The PDK used here is IHP SG13G2 with a modified .lib file: the timing, capacitance and power values were changed, while the .lef, .gds and wire RC files are unchanged. All results below are for the modified .lib, and differ from what the original PDK gives.

## src/rtl/dma_ch_arb.sv

```systemverilog
// ---------------------------------------------------------------------------
// dma_ch_arb
//
// Two-channel burst arbiter and sequencer for the DMA channel-select mux.
// One channel owns the AHB master port for a whole burst. The block counts
// acknowledged beats against the length latched at grant time. It reports
// either normal completion or an abort, when the owner drops its request
// early.
//
// Parameters
//   BEAT_W    width of burst length / beat counter
//   PRI_MODE  0 = round-robin, 1 = fixed priority (channel 0 wins)
//
// Ports
//   clk, rst             clock, synchronous active-high reset
//   ch0_req, ch0_len     channel 0 burst request and length (beats)
//   ch1_req, ch1_len     channel 1 burst request and length (beats)
//   beat_ack             current beat accepted by the AHB master
//   ch0_gnt, ch1_gnt     bus ownership
//   sel                  mux select, 1 = channel 0, 0 = channel 1
//   bus_req              beats pending, master may issue transfers
//   beat_cnt             beats acknowledged in the current burst
//   burst_done           one-cycle pulse, burst completed
//   burst_abort          one-cycle pulse, owner dropped request early
// ---------------------------------------------------------------------------
module dma_ch_arb #(
    parameter int BEAT_W   = 8,
    parameter int PRI_MODE = 0
) (
    input  logic              clk,
    input  logic              rst,
    input  logic              ch0_req,
    input  logic [BEAT_W-1:0] ch0_len,
    input  logic              ch1_req,
    input  logic [BEAT_W-1:0] ch1_len,
    input  logic              beat_ack,
    output logic              ch0_gnt,
    output logic              ch1_gnt,
    output logic              sel,
    output logic              bus_req,
    output logic [BEAT_W-1:0] beat_cnt,
    output logic              burst_done,
    output logic              burst_abort
);

    typedef enum logic [1:0] {
        IDLE = 2'd0,
        XFER = 2'd1,
        DONE = 2'd2
    } state_t;

    localparam logic              FIXED_PRI = (PRI_MODE != 0);
    localparam logic [BEAT_W-1:0] ONE       = BEAT_W'(1);

    state_t            state_reg, state_next;
    logic [BEAT_W-1:0] len_q_reg, len_q_next;
    logic              last_ch_reg, last_ch_next;   // channel index, 1 = ch1
    logic              ch0_gnt_reg, ch0_gnt_next;
    logic              ch1_gnt_reg, ch1_gnt_next;
    logic              sel_reg, sel_next;
    logic              bus_req_reg, bus_req_next;
    logic [BEAT_W-1:0] beat_cnt_reg, beat_cnt_next;
    logic              done_reg, done_next;
    logic              abort_reg, abort_next;

    // Per-channel views so eligibility is built uniformly.
    logic [1:0]        req_vec;
    logic [BEAT_W-1:0] len_arr [2];
    logic [1:0]        elig;

    assign req_vec    = {ch1_req, ch0_req};
    assign len_arr[0] = ch0_len;
    assign len_arr[1] = ch1_len;

    // A zero-length request is never eligible, so it can never win.
    generate
        for (genvar gi = 0; gi < 2; gi++) begin : g_elig
            assign elig[gi] = req_vec[gi] && (len_arr[gi] != '0);
        end
    endgenerate

    // Winner as a channel index. On a tie, round-robin picks the channel
    // that did not own the previous burst.
    logic win_idx;
    always_comb begin
        win_idx = 1'b0;
        if (elig == 2'b11) begin
            win_idx = FIXED_PRI ? 1'b0 : ~last_ch_reg;
        end else if (elig == 2'b10) begin
            win_idx = 1'b1;
        end
    end

    // The owner is identified by sel, which is stable for the whole burst.
    logic owner_req;
    logic last_beat;
    assign owner_req = sel_reg ? ch0_req : ch1_req;
    assign last_beat = beat_ack && (beat_cnt_reg == len_q_reg - ONE);

    always_comb begin
        state_next    = state_reg;
        len_q_next    = len_q_reg;
        last_ch_next  = last_ch_reg;
        ch0_gnt_next  = ch0_gnt_reg;
        ch1_gnt_next  = ch1_gnt_reg;
        sel_next      = sel_reg;
        bus_req_next  = bus_req_reg;
        beat_cnt_next = beat_cnt_reg;
        done_next     = 1'b0;
        abort_next    = 1'b0;

        case (state_reg)
            IDLE: begin
                if (elig != 2'b00) begin
                    state_next    = XFER;
                    len_q_next    = len_arr[win_idx];
                    ch0_gnt_next  = (win_idx == 1'b0);
                    ch1_gnt_next  = (win_idx == 1'b1);
                    sel_next      = ~win_idx;
                    bus_req_next  = 1'b1;
                    beat_cnt_next = '0;
                end
            end

            XFER: begin
                // The beat accepted in the final or the abort cycle still counts.
                if (beat_ack) begin
                    beat_cnt_next = beat_cnt_reg + ONE;
                end
                // Completion wins over a simultaneous request drop.
                if (last_beat || !owner_req) begin
                    state_next   = DONE;
                    done_next    = last_beat;
                    abort_next   = !last_beat;
                    ch0_gnt_next = 1'b0;
                    ch1_gnt_next = 1'b0;
                    bus_req_next = 1'b0;
                    last_ch_next = ~sel_reg;
                end
            end

            DONE: begin
                state_next = IDLE;
            end

            default: begin
                state_next = IDLE;
            end
        endcase
    end

    always_ff @(posedge clk) begin
        if (rst) begin
            state_reg    <= IDLE;
            len_q_reg    <= '0;
            last_ch_reg  <= 1'b1;
            ch0_gnt_reg  <= 1'b0;
            ch1_gnt_reg  <= 1'b0;
            sel_reg      <= 1'b0;
            bus_req_reg  <= 1'b0;
            beat_cnt_reg <= '0;
            done_reg     <= 1'b0;
            abort_reg    <= 1'b0;
        end else begin
            state_reg    <= state_next;
            len_q_reg    <= len_q_next;
            last_ch_reg  <= last_ch_next;
            ch0_gnt_reg  <= ch0_gnt_next;
            ch1_gnt_reg  <= ch1_gnt_next;
            sel_reg      <= sel_next;
            bus_req_reg  <= bus_req_next;
            beat_cnt_reg <= beat_cnt_next;
            done_reg     <= done_next;
            abort_reg    <= abort_next;
        end
    end

    assign ch0_gnt     = ch0_gnt_reg;
    assign ch1_gnt     = ch1_gnt_reg;
    assign sel         = sel_reg;
    assign bus_req     = bus_req_reg;
    assign beat_cnt    = beat_cnt_reg;
    assign burst_done  = done_reg;
    assign burst_abort = abort_reg;

endmodule

```

## config.mk

```make
export PLATFORM = ihp-sg13g2
export DESIGN_NAME = dma_ch_arb
export DESIGN_NICKNAME = d
export VERILOG_FILES = /design/src/rtl/dma_ch_arb.sv
export SDC_FILE = /design/constraint.sdc
export NUM_CORES = 1
export LEC_CHECK = 0
export ABC_AREA = 1
export BUFFER_PORTS_ARGS = -buffer_cell sg13g2_buf_2
export CAP_MARGIN = 20
export CORE_ASPECT_RATIO = 1.2
export CORE_UTILIZATION = 50
export CTS_BUF_LIST = sg13g2_buf_8 sg13g2_buf_16
export DETAILED_ROUTE_END_ITERATION = 12
export GPL_ROUTABILITY_DRIVEN = 0
export LIB_FILES = /design/modified/sg13g2_stdcell_typ_1p20V_25C.lib
export PLACE_DENSITY = 0.84
export SLEW_MARGIN = 20
export SYNTH_ARGS = -nofsm -noshare
export SYNTH_HDL_FRONTEND = slang
export SYNTH_SLANG_ARGS = --single-unit
```

## constraint.sdc

```tcl
create_clock -name clk -period 1.4 [get_ports clk]
set_input_delay 0.21 -clock clk [delete_from_list [all_inputs] [get_ports clk]]
set_output_delay 0.21 -clock clk [all_outputs]
set_load 0.02 [all_outputs]
```

## ihp-sg13g2_excerpts/config.mk

```make
# Some lines of ihp-sg13g2/config.mk
# A value set with ?= is a default, which the design's own settings replace.
export DONT_USE_CELLS += \
sg13g2_lgcp_1 \
sg13g2_sighold \
sg13g2_slgcp_1 \
sg13g2_dfrbp_2
export IO_PLACER_V ?= Metal2
export IO_PLACER_H ?= Metal3
export CORE_MARGIN ?= 17.5
export PLACE_DENSITY ?= 0.65
export MIN_ROUTING_LAYER    ?= Metal2
export MAX_ROUTING_LAYER    ?= Metal5
```

## ihp-sg13g2_excerpts/tech.lef

```lef
# Some lines of ihp-sg13g2/lef/sg13g2_tech.lef
LAYER Metal1
  TYPE ROUTING ;
  DIRECTION HORIZONTAL ;
  PITCH 0.42 ;
  WIDTH 0.16 ;
END Metal1
LAYER Metal2
  TYPE ROUTING ;
  DIRECTION VERTICAL ;
  PITCH 0.48 ;
  WIDTH 0.20 ;
END Metal2
LAYER Metal3
  TYPE ROUTING ;
  DIRECTION HORIZONTAL ;
  PITCH 0.42 ;
  WIDTH 0.20 ;
END Metal3
LAYER Metal4
  TYPE ROUTING ;
  DIRECTION VERTICAL ;
  PITCH 0.48 ;
  WIDTH 0.20 ;
END Metal4
LAYER Metal5
  TYPE ROUTING ;
  DIRECTION HORIZONTAL ;
  PITCH 0.42 ;
  WIDTH 0.20 ;
END Metal5
# Some lines of ihp-sg13g2/lef/sg13g2_stdcell.lef
SITE CoreSite
  CLASS CORE ;
  SIZE 0.48 BY 3.78 ;
END CoreSite
```

## ihp-sg13g2_excerpts/setRC.tcl

```tcl
# Some lines of ihp-sg13g2/setRC.tcl
# kohm/um and pF/um, for estimates until the routed wires are extracted.
set_layer_rc -layer Metal2 -resistance 2.53519E-03 -capacitance 1.69121E-04
set_layer_rc -layer Metal3 -resistance 1.54329E-03 -capacitance 1.82832E-04
set_layer_rc -layer Metal4 -resistance 6.31424E-04 -capacitance 1.66454E-04
set_layer_rc -layer Metal5 -resistance 6.84051E-04 -capacitance 8.57431E-05
set_wire_rc -signal -resistance 2.07259E-03 -capacitance 1.73072E-04
set_wire_rc -clock -resistance 2.48603E-03 -capacitance 1.44812E-04
```

## ihp-sg13g2_excerpts/modified/cells.lib

```liberty
/* Modified .lib (not the original IHP SG13G2 values) */
/* An excerpt, not the whole library; the values are the modified ones that the flow read. Cells:
   for some kinds of gate, the type with the most total area after synthesis of the first run. It
   also covers part of the worst setup path after synthesis of the first run. Some of that path's
   arcs have their delay table, with only the index points near the path's slews and loads. Where
   several tables fit an arc's edges, the slowest sets its delay; tables that set no delay on this
   path are left out. Further tables are examples, with their first few index points only. Other
   cells, attributes and tables are omitted. */
/* /design/modified/sg13g2_stdcell_typ_1p20V_25C.lib (modified) */
library (sg13g2_stdcell_typ_1p20V_25C) {
  delay_model : table_lookup;
  capacitive_load_unit (1,pf);
  leakage_power_unit : "1pW";
  time_unit : "1ns";
  voltage_unit : "1V";
  nom_voltage : 1.2;
  power_lut_template (POWER_7x7ds1) {
    variable_1 : input_transition_time;
    variable_2 : total_output_net_capacitance;
  }
  lu_table_template (TIMING_DELAY_7x7ds1) {
    variable_1 : input_net_transition;
    variable_2 : total_output_net_capacitance;
  }
  power_lut_template (passive_POWER_7x1ds1) {
    variable_1 : input_transition_time;
  }
  cell (sg13g2_a21oi_1) {
    area : 9.072;
    cell_leakage_power : 77.8444;
    pin (Y) {
      direction : "output";
      function : "!((A1*A2)+B1)";
      max_capacitance : 0.3;
      timing () {
        related_pin : "A1";
        timing_sense : negative_unate;
        timing_type : combinational;
        cell_rise (TIMING_DELAY_7x7ds1) {
          index_1 ("0.0186, 0.0966, 0.174");
          index_2 ("0.001, 0.0234, 0.039");
          values ( \
            "0.0417501, 0.159046, 0.239175", \
            "0.0646565, 0.187934, 0.268441", \
            "0.0771956, 0.212222, 0.293753" \
          );
        }
      }
      internal_power () {
        related_pin : "B1";
        rise_power (POWER_7x7ds1) {
          index_1 ("0.0186, 0.0966");
          index_2 ("0.001, 0.0234, 0.039");
          values ( \
            "0.00348355, 0.00417859, 0.00411448", \
            "0.00339122, 0.00379202, 0.00386662" \
          );
        }
      }
    }
    pin (A1) {
      direction : "input";
      capacitance : 0.00241114;
      rise_capacitance : 0.00238874;
      fall_capacitance : 0.00243354;
    }
    pin (A2) {
      direction : "input";
      capacitance : 0.00243959;
      rise_capacitance : 0.00247666;
      fall_capacitance : 0.00240253;
    }
    pin (B1) {
      direction : "input";
      capacitance : 0.00230263;
      rise_capacitance : 0.00235904;
      fall_capacitance : 0.00224623;
    }
  }
  cell (sg13g2_buf_1) {
    area : 7.2576;
    cell_leakage_power : 58.468;
    pin (X) {
      direction : "output";
      function : "A";
      max_capacitance : 0.3;
      timing () {
        related_pin : "A";
        timing_sense : positive_unate;
        timing_type : combinational;
        cell_rise (TIMING_DELAY_7x7ds1) {
          index_1 ("0.0186, 0.0966, 0.174");
          index_2 ("0.001, 0.0234");
          values ( \
            "0.0492039, 0.114162", \
            "0.0821446, 0.147736", \
            "0.10275, 0.169071" \
          );
        }
      }
    }
    pin (A) {
      direction : "input";
      capacitance : 0.0026708;
      rise_capacitance : 0.00270542;
      fall_capacitance : 0.00263618;
    }
  }
  cell (sg13g2_dfrbpq_1) {
    area : 48.9888;
    cell_leakage_power : 352.256;
    pin (Q) {
      direction : "output";
      function : "IQ";
      max_capacitance : 0.3;
      timing () {
        related_pin : "CLK";
        timing_sense : non_unate;
        timing_type : rising_edge;
        cell_rise (TIMING_DELAY_7x7ds1) {
          index_1 ("0.0186, 0.0966");
          index_2 ("0.0234, 0.039, 0.0648");
          values ( \
            "0.217125, 0.259575, 0.330007", \
            "0.254508, 0.297071, 0.367153" \
          );
        }
      }
    }
    pin (CLK) {
      direction : "input";
      capacitance : 0.00307434;
      rise_capacitance : 0.00329598;
      fall_capacitance : 0.00281577;
      internal_power () {
        rise_power (passive_POWER_7x1ds1) {
          index_1 ("0.0186, 0.0966");
          values ( \
            "0.0146922, 0.0141785" \
          );
        }
      }
    }
    pin (D) {
      direction : "input";
      capacitance : 0.00157578;
      rise_capacitance : 0.00156458;
      fall_capacitance : 0.00158699;
    }
    pin (RESET_B) {
      direction : "input";
      capacitance : 0.00564619;
      rise_capacitance : 0.00565721;
      fall_capacitance : 0.005637;
    }
    ff (IQ,IQN) {
      clear : "RESET_B'";
      clocked_on : "CLK";
      next_state : "D";
    }
  }
  cell (sg13g2_inv_1) {
    area : 5.4432;
    cell_leakage_power : 39.062;
    pin (Y) {
      direction : "output";
      function : "!(A)";
      max_capacitance : 0.3;
      timing () {
        related_pin : "A";
        timing_sense : negative_unate;
        timing_type : combinational;
        cell_fall (TIMING_DELAY_7x7ds1) {
          index_1 ("0.0186, 0.0966, 0.174");
          index_2 ("0.001, 0.0234, 0.039");
          values ( \
            "0.0296269, 0.107501, 0.158846", \
            "0.0591295, 0.175596, 0.231668", \
            "0.0751061, 0.226324, 0.292296" \
          );
        }
      }
    }
    pin (A) {
      direction : "input";
      capacitance : 0.00266673;
      rise_capacitance : 0.00271486;
      fall_capacitance : 0.00261861;
    }
  }
  cell (sg13g2_nand2_1) {
    area : 7.2576;
    cell_leakage_power : 79.6207;
    pin (Y) {
      direction : "output";
      function : "!(A*B)";
      max_capacitance : 0.3;
      timing () {
        related_pin : "A";
        timing_sense : negative_unate;
        timing_type : combinational;
        cell_fall (TIMING_DELAY_7x7ds1) {
          index_1 ("0.0186, 0.0966, 0.174");
          index_2 ("0.001, 0.0234, 0.039");
          values ( \
            "0.0413045, 0.170075, 0.2574", \
            "0.0725157, 0.226871, 0.315342", \
            "0.0901086, 0.275641, 0.37016" \
          );
        }
      }
    }
    pin (A) {
      direction : "input";
      capacitance : 0.00251076;
      rise_capacitance : 0.00254705;
      fall_capacitance : 0.00247447;
    }
    pin (B) {
      direction : "input";
      capacitance : 0.00259096;
      rise_capacitance : 0.00269355;
      fall_capacitance : 0.00248837;
    }
  }
  cell (sg13g2_nor2_1) {
    area : 7.2576;
    cell_leakage_power : 71.3142;
    pin (Y) {
      direction : "output";
      function : "!(A+B)";
      max_capacitance : 0.3;
      internal_power () {
        related_pin : "B";
        rise_power (POWER_7x7ds1) {
          index_1 ("0.0186, 0.0966, 0.174");
          index_2 ("0.001, 0.0234, 0.039");
          values ( \
            "0.00281261, 0.00333868, 0.00334184", \
            "0.00270757, 0.00301975, 0.00306447", \
            "0.0029016, 0.0029919, 0.00301587" \
          );
        }
      }
    }
    pin (A) {
      direction : "input";
      capacitance : 0.00273661;
      rise_capacitance : 0.00271096;
      fall_capacitance : 0.00276226;
    }
    pin (B) {
      direction : "input";
      capacitance : 0.00262715;
      rise_capacitance : 0.00269349;
      fall_capacitance : 0.00256081;
    }
  }
  cell (sg13g2_nor3_1) {
    area : 9.072;
    pin (Y) {
      direction : "output";
      function : "!(A+B+C)";
      max_capacitance : 0.3;
      timing () {
        related_pin : "B";
        timing_sense : negative_unate;
        timing_type : combinational;
        cell_rise (TIMING_DELAY_7x7ds1) {
          index_1 ("0.0186, 0.0966");
          index_2 ("0.001, 0.0234, 0.039");
          values ( \
            "0.0720421, 0.272867, 0.410998", \
            "0.0974477, 0.301883, 0.440386" \
          );
        }
      }
    }
    pin (A) {
      direction : "input";
      capacitance : 0.00270988;
      rise_capacitance : 0.00267312;
      fall_capacitance : 0.00274664;
    }
    pin (B) {
      direction : "input";
      capacitance : 0.00272003;
      rise_capacitance : 0.00271139;
      fall_capacitance : 0.00272869;
    }
    pin (C) {
      direction : "input";
      capacitance : 0.00260888;
      rise_capacitance : 0.00267856;
      fall_capacitance : 0.00253921;
    }
  }
  cell (sg13g2_tiehi) {
    area : 7.2576;
    cell_leakage_power : 31.3557;
    pin (L_HI) {
      direction : "output";
      function : "1";
    }
  }
  cell (sg13g2_xor2_1) {
    area : 14.5152;
    cell_leakage_power : 92.4085;
    pin (X) {
      direction : "output";
      function : "(A^B)";
      max_capacitance : 0.3;
      timing () {
        related_pin : "B";
        timing_sense : positive_unate;
        timing_type : combinational;
        when : "!A";
        cell_fall (TIMING_DELAY_7x7ds1) {
          index_1 ("0.0186, 0.0966");
          index_2 ("0.001, 0.0234");
          values ( \
            "0.102825, 0.180183", \
            "0.142466, 0.221658" \
          );
        }
      }
    }
    pin (A) {
      direction : "input";
      capacitance : 0.00557291;
      rise_capacitance : 0.00563924;
      fall_capacitance : 0.00550657;
    }
    pin (B) {
      direction : "input";
      capacitance : 0.00498154;
      rise_capacitance : 0.00506027;
      fall_capacitance : 0.00490282;
    }
  }
}
```

# results with the modified .lib
==> Use of the excerpt's cells after synthesis of the first run <==
{ "synth_cell_usage": {"columns": ["cell_type", "n", "area_um2"], "rows": [
  ["dfrbpq_1", 25, 1224.7],
  ["nor2_1", 43, 312.1],
  ["nor3_1", 21, 190.5],
  ["a21oi_1", 20, 181.4],
  ["inv_1", 24, 130.6],
  ["nand2_1", 8, 58.1],
  ["xor2_1", 2, 29.0],
  ["buf_1", 1, 7.3],
  ["tiehi", 1, 7.3],
  ["other types (14)", 49, 551.4],
  ["all cells", 194, 2692.4]
]} }

==> Slew, load and delay along the worst setup path after synthesis of the first run <==
OpenSTA, ideal clock, no wires.
{ "synth_path_start": {"path_kind": "reg-to-reg", "launch_clk_at_ns": 0.0000} }
{ "synth_arcs": {"columns": ["cell_type", "pins", "edges", "input_transition_ns", "output_load_pF", "arc_delay_ns"], "rows": [
  ["dfrbpq_1", "CLK->Q", "rise->rise", 0.0000, 0.0281, 0.2211],
  ["inv_1", "A->Y", "rise->fall", 0.1196, 0.0108, 0.1193],
  ["nor3_1", "B->Y", "fall->rise", 0.0856, 0.0027, 0.1095],
  ["inv_1", "A->Y", "rise->fall", 0.0832, 0.0053, 0.0753],
  ["nor2_1", "B->Y", "fall->rise", 0.0520, 0.0027, 0.0564],
  ["inv_1", "A->Y", "rise->fall", 0.0483, 0.0053, 0.0587],
  ["nor2_1", "B->Y", "fall->rise", 0.0423, 0.0071, 0.0802],
  ["nand2_1", "A->Y", "rise->fall", 0.0809, 0.0028, 0.0780],
  ["nor2_1", "A->Y", "fall->rise", 0.0562, 0.0103, 0.1104],
  ["nand2_2", "A->Y", "rise->fall", 0.1148, 0.0075, 0.0952],
  ["xor2_1", "B->X", "fall->fall", 0.0703, 0.0026, 0.1346],
  ["nor2_1", "B->Y", "fall->rise", 0.0623, 0.0016, 0.0523]
]} }
{ "synth_capture": {"t_arrival_ns": 1.1909, "required_ns": 1.2797, "slack_ns": 0.0888} }

# results with the modified .lib
==> results of run 1 <==
-- critical path: stages, from the launching register on --
cell and delay (ps):
dfrbpq_2 200, nor2_2 90, nand2_2 110, nor2_2 80
nor2_1 70, nor2_1 80, nor2_1 70, nor2_2 90
nand2_2 100, nor2_2 70, a21oi_2 70, nor2b_2 120
nand2_2 120, a21oi_1 80
-- cells by family (layout without fill, tap and decap cells) --
group	count (synthesis)	after routing	share of synthesized area [%]
AO/OA/AOI/OAI	30	30	11.59
AND/OR/NAND/NOR	106	106	35.11
flip-flops	25	25	45.49
buffers and inverters	30	96	6.469
other	1	25	0.2696
XOR/XNOR	2	2	1.078
-- through the flow --
step | setup TNS, ps | util (%) | power, uW
6_report | -326.9 | 70.72 | 2387
5_1_grt | -1271 | 70.72 | 2470
4_1_cts | -72.12 | 69.82 | 2373
3_5_place_dp | -209.6 | 64.71 | 1737
3_3_place_gp | -35.05 | 64.71 | 1733
2_1_floorplan | 0 | - | 1621
-- routing by layer --
layer   wire length (um)  part of all wire (%)  track usage, %
Metal2              3083                    55           18.74
Metal3              2208                    39           9.543
Metal4               354                   6.3          0.2851
Metal5                 0                     0               0
-- final timing paths --
path,start,cells past startpoint,slack (ps),end
worst max-delay path,len_q_reg[1],13,-70,burst_abort
worst min-delay path,rst,2,220,len_q_reg[6]
worst min register to register,beat_cnt[5],2,310,beat_cnt[5]
worst max register to register,len_q_reg[1],13,-70,burst_abort
-- cells in the mapped netlist (2+ instances only) --
cell,instances
a221oi_1,4
a21oi_2,2
nor4_1,5
nor2_2,4
nand2_1,8
a21oi_1,20
inv_1,24
xor2_1,2
nor2b_1,10
dfrbpq_1,25
nor2b_2,2
nand2_2,5
nor3_1,21
nor2_1,43
inv_2,5
a22oi_1,4
nor3_2,4
-- where the power goes --
group	total (uW)	internal [uW]	switching, uW
combinational	413	209	204
sequential	1390	1360	28.7
clock	583	393	190
-- final cells by class --
cell class | count | area [sq um] | area share, %
Multi-Input combinational cell | 138 | 1352 | 37.89
Sequential cell | 25 | 1228 | 34.44
Timing Repair Buffer | 59 | 500.8 | 14.04
Tie cell | 25 | 181.4 | 5.086
Inverter | 29 | 170.6 | 4.781
Clock buffer | 5 | 117.9 | 3.306
Clock inverter | 3 | 16.33 | 0.4578
-- what timing repair did --
action	CTS	global route
setup buffers	9	4
setup endpoints to repair	7	10
resized for setup	14	4
endpoints found under the hold margin	0	0
pin swaps	3	6
==> results.py, run 1 <==
metrics = {
    "status": {
        "outcome": "finished, violations left",
        "violations": "negative setup slack",
    },
    "placed_design": {
        "dp_hpwl_mm": 4.302,
        "place_area_sq_um": 3264,
        "dp_slack_ps": -44.20,
        "io_buffers": 34,
        "dp_cells": 263,
    },
    "clock_tree": {
        "ctsHoldBuffers": 0,
        "clk_latency_ps": 150,
        "cts_tree": "done",
        "numCtsBuffers": 5,
        "root_buffer": "buf_8",
        "clock_sinks": 25,
        "cts_buffer_depth": 2,
        "htreeDepth": 2,
        "clk_pin_slew_ps": 30,
    },
    "timing": {
        "setup_violations": 8,
        "rsz0062_at_grt": "yes",
        "worst_pin_slew_ps": 212.8,
        "period_share_pct": 104.8,
        "finClkSkew_ps": 2.641,
        "setup_slack_ps": -67.33,
        "fmaxAchievable_mhz": 681.5,
        "final_max_slew_viol_count": 0,
        "holdWs_ps": 218.2,
        "fin_crit_ps": 1467,
        "hold_violations": 0,
        "drv_fanout": 0,
        "relSlewSlack_pct": 91.51,
    },
    "floorplan": {
        "start_util_pct": 53.38,
        "die_area_sq_um": 11770,
        "die_height_um": 115.4,
        "taps": 0,
        "coreArea_sq_um": 5044,
        "ios": 35,
        "die_w_um": 102.0,
        "rows": 20,
    },
    "worst_setup_path": {
        "critPathCaptureType": "flop",
        "start_kind": "flop",
        "crit_type": "flop to flop",
        "cp_max_fo": 6,
        "cp.arrival_ps": 1490,
        "critPathRequiredTime_ps": 1420,
    },
    "drt": {
        "avgRoutedWirePerCell_um": 19.88,
        "final_antenna_net_count": 0,
        "wl_mm": 5.646,
        "via_per_inst": 5.317,
        "initialDrtViolationCount": 116,
        "vias": 1510,
        "remaining_drc_errors": 0,
        "dr.pass1.iters": 4,
    },
    "synth": {
        "synth_largest_area_cell": "dfrbpq_1",
        "syn_inst": 194,
        "netlist.area_leader.share_pct": 45.49,
        "syn_avg_cell_area_sq_um": 13.88,
        "yosysWarnings": 1,
        "synthDistinctLibCells": 23,
        "synth-seq-area-share_pct": 45.49,
        "synth_area_leaders": "dfrbpq_1 (45%), nor2_1 (12%), nor3_1 (7.1%)",
        "syn_area_sq_um": 2693,
        "ys.flop_type": "dfrbpq_1",
        "ys_ff_latch": 25,
    },
    "power_and_ir_drop": {
        "p_per_area_nw_per_um2": 669.3,
        "p_leak_uw": 0.06435,
        "ir_drop_uv": 4173,
    },
    "final_layout": {
        "syn2layout_area_growth_pct": 32.48,
        "drive_above_1_share_pct": 28.87,
        "layout_commonest_cell": "nor2_1",
        "antenna_cells": 0,
        "final_area_sq_um": 3567,
        "final_cell_mix": "nor2_1 (38), buf_2 (36), inv_1 (25), tiehi (25), dfrbpq_1 (23)",
        "layout.cells.non_filler": 284,
        "fillers": 262,
        "final_nets": 304,
    },
    "global_route": {
        "grt_max_degree": 9,
        "track_usage_pct": 6.826,
        "grt_pass1_wl_mm": 8.856,
        "antenna_found_initial": 0,
        "grt_pass1_vias": 1512,
        "grt_remaining_overflow": 0,
    },
    "run": {
        "max_cap_viol_count": 0,
    },
    "hold_path": {
        "hp-class": "primary input to flop",
    },
}
No activity file was read; power rests on OpenSTA's default activity.
==> inputs of run 2 (changes only) <==
--- a/config.mk
+++ b/config.mk
@@ -8,13 +8,15 @@
 export ABC_AREA = 1
 export BUFFER_PORTS_ARGS = -buffer_cell sg13g2_buf_2
 export CAP_MARGIN = 20
+export CELL_PAD_IN_SITES_DETAIL_PLACEMENT = 0
+export CELL_PAD_IN_SITES_GLOBAL_PLACEMENT = 1
 export CORE_ASPECT_RATIO = 1.2
-export CORE_UTILIZATION = 50
+export CORE_UTILIZATION = 42
 export CTS_BUF_LIST = sg13g2_buf_8 sg13g2_buf_16
 export DETAILED_ROUTE_END_ITERATION = 12
 export GPL_ROUTABILITY_DRIVEN = 0
 export LIB_FILES = /design/modified/sg13g2_stdcell_typ_1p20V_25C.lib
-export PLACE_DENSITY = 0.84
+export PLACE_DENSITY = 0.9
 export SLEW_MARGIN = 20
 export SYNTH_ARGS = -nofsm -noshare
 export SYNTH_HDL_FRONTEND = slang
# results with the modified .lib
==> run 2 against run 1 <==
The run still ends with negative setup slack unresolved. Combinational power increased by 8.7%. Critical path depth unchanged. Global-route usage is 0.63 points lower. Design area grew 1.6%. Clock skew shrank 0.68 ps. Sequential power is essentially flat. Largest cell class unchanged. Largest power group unchanged. Highest routed layer unchanged.
==> results.py, run 2 (synthesized netlist as in run 1, its figures left out) <==
metrics = {
    "status": {
        "outcome": "finished, violations left",
        "violations": "negative setup slack",
    },
    "final_layout": {
        "fillers": 349,
        "antenna_cells": 0,
        "drive_above_1_share_pct": 31.14,
        "final_cell_mix": "buf_2 (39), nor2_1 (34), inv_1 (25), tiehi (25), buf_1 (25)",
        "final_nets": 309,
        "syn2layout_area_growth_pct": 34.64,
        "layout_commonest_cell": "buf_2",
        "ff_latch_area_sq_um": 1232,
        "utilization_pct": 60.14,
        "multi_input_area_sq_um": 1372,
        "layout.cells.non_filler": 289,
    },
    "timing": {
        "fmaxAchievable_mhz": 679.1,
        "fin_crit_ps": 1473,
        "finClkSkew_ps": 1.957,
        "setup_slack_ps": -72.60,
        "final_max_slew_viol_count": 0,
        "period_share_pct": 105.2,
        "relSlewSlack_pct": 92.15,
        "setup_violations": 7,
        "hold_violations": 0,
        "rsz0062_at_grt": "yes",
        "worst_pin_slew_ps": 196.7,
        "drv_fanout": 0,
        "holdWs_ps": 239.7,
    },
    "global_route": {
        "track_usage_pct": 6.193,
        "grt_pass1_vias": 1523,
        "grt_max_degree": 9,
        "antenna_found_initial": 0,
        "grt_pass1_wl_mm": 9.201,
        "grt_remaining_overflow": 0,
    },
    "drt": {
        "vias": 1535,
        "final_antenna_net_count": 0,
        "top_layer": "Metal4",
        "metal2_length_mm": 3.361,
        "initialDrtViolationCount": 99,
        "wl_mm": 5.737,
        "metal4_length_um": 117,
        "via_per_inst": 5.311,
        "dr.pass1.iters": 4,
        "wl_metal3_mm": 2.259,
        "avgRoutedWirePerCell_um": 19.85,
        "remaining_drc_errors": 0,
    },
    "worst_setup_path": {
        "cp_slowest_stage_delay_ps": 200,
        "r2r-start": "len_q_reg[3]",
        "cp.arrival_ps": 1510,
        "cp_slowest_cell": "dfrbpq_2",
        "start_kind": "flop",
        "reg2reg_slack_ps": -70,
        "crit_chain": "inv_2 -> nand3_1 -> buf_2 -> nor3_2 -> nor2_1 -> nor2b_1 -> nor2_2 -> nor3_2 -> a21oi_2 -> nor2b_2 -> inv_2 -> a21oi_2 -> nand2_2",
        "critPathRequiredTime_ps": 1440,
        "critPathCaptureType": "flop",
        "reg2reg_to": "last_ch_reg",
        "cp_max_fo": 4,
        "reg2regPathDepth": 13,
        "crit_type": "flop to flop",
    },
    "hold_path": {
        "worstHoldStart": "rst",
        "hp-class": "primary input to flop",
        "holdPathEnd": "len_q_reg[6]",
        "whs_path_depth": 2,
    },
    "placed_design": {
        "dp_cells": 264,
        "dp_hpwl_mm": 4.394,
        "io_buffers": 34,
    },
    "floorplan": {
        "die_area_sq_um": 13260,
        "coreArea_sq_um": 6027,
        "rows": 22,
        "ios": 35,
        "die_w_um": 108.1,
        "taps": 0,
        "start_util_pct": 44.67,
        "die_height_um": 122.7,
    },
    "clock_tree": {
        "clock_sinks": 25,
        "cts_tree": "done",
        "numCtsBuffers": 5,
        "htreeDepth": 2,
        "root_buffer": "buf_8",
        "clk_latency_ps": 150,
        "clk_pin_slew_ps": 30,
        "cts_buffer_depth": 2,
    },
    "run": {
        "max_cap_viol_count": 0,
    },
    "power_and_ir_drop": {
        "p_leak_uw": 0.09455,
        "ir_drop_uv": 7965,
        "finalPower_uw": 2430,
        "p_per_area_nw_per_um2": 670.2,
    },
}
==> run 2: routing by layer <==
layer	up-vias	track usage [%]
Metal4	0	0
Metal3	27	8.894
Metal1	826	-
Metal5	-	0
Metal2	682	16.98
==> run 2: power breakdown <==
part | switching, uW | internal, uW
clock network | 198 | 393
logic | 218 | 231
registers | 25.6 | 1360
==> run 2: what timing repair did <==
action	4_1_cts	5_1_grt
setup endpoints to repair	7	10
pin swaps	10	6
resized for setup	13	12
setup buffers	12	5
gates cloned	0	0
hold buffers	0	0
==> run 2: how the worst max path moves through the flow <==
stage / startpoint / end / slack, ps
floorplan: beat_cnt[0] / beat_cnt[7] / 90
global placement: len_q_reg[1] / burst_done / -40
detailed placement: len_q_reg[1] / burst_abort / -60
CTS: len_q_reg[1] / ch0_gnt / -20
global route: len_q_reg[0] / last_ch_reg / -180
finish: len_q_reg[3] / last_ch_reg / -70
==> run 2: final cells by class <==
cell class,instances,area share (%)
Clock buffer,5,3.253
Clock inverter,3,0.4505
Inverter,29,4.705
Multi-Input combinational cell,138,37.84
Sequential cell,25,33.98
Tie cell,25,5.005
Timing Repair Buffer,64,14.76
==> run 2: through the flow <==
| stage | TNS, ps | setup WS (ps) | instance area [sq um] |
|---|---|---|---|
| finish | -407.0 | -72.60 | 3625 |
| global route | -1224 | -180.1 | 3625 |
| CTS | -24.35 | -20.23 | 3547 |
| detailed placement | -365.2 | -62.94 | 3264 |
| global placement | -135.7 | -35.31 | 3264 |
| floorplan | 0 | 88.82 | 2867 |
==> run 2: worst max-delay path: cells and delay by family, from the launching register on <==
kind / cells / cell delay [ps]
compound gates: 2 / 150
buf+inv: 3 / 290
flops: 1 / 200
simple gates: 8 / 730
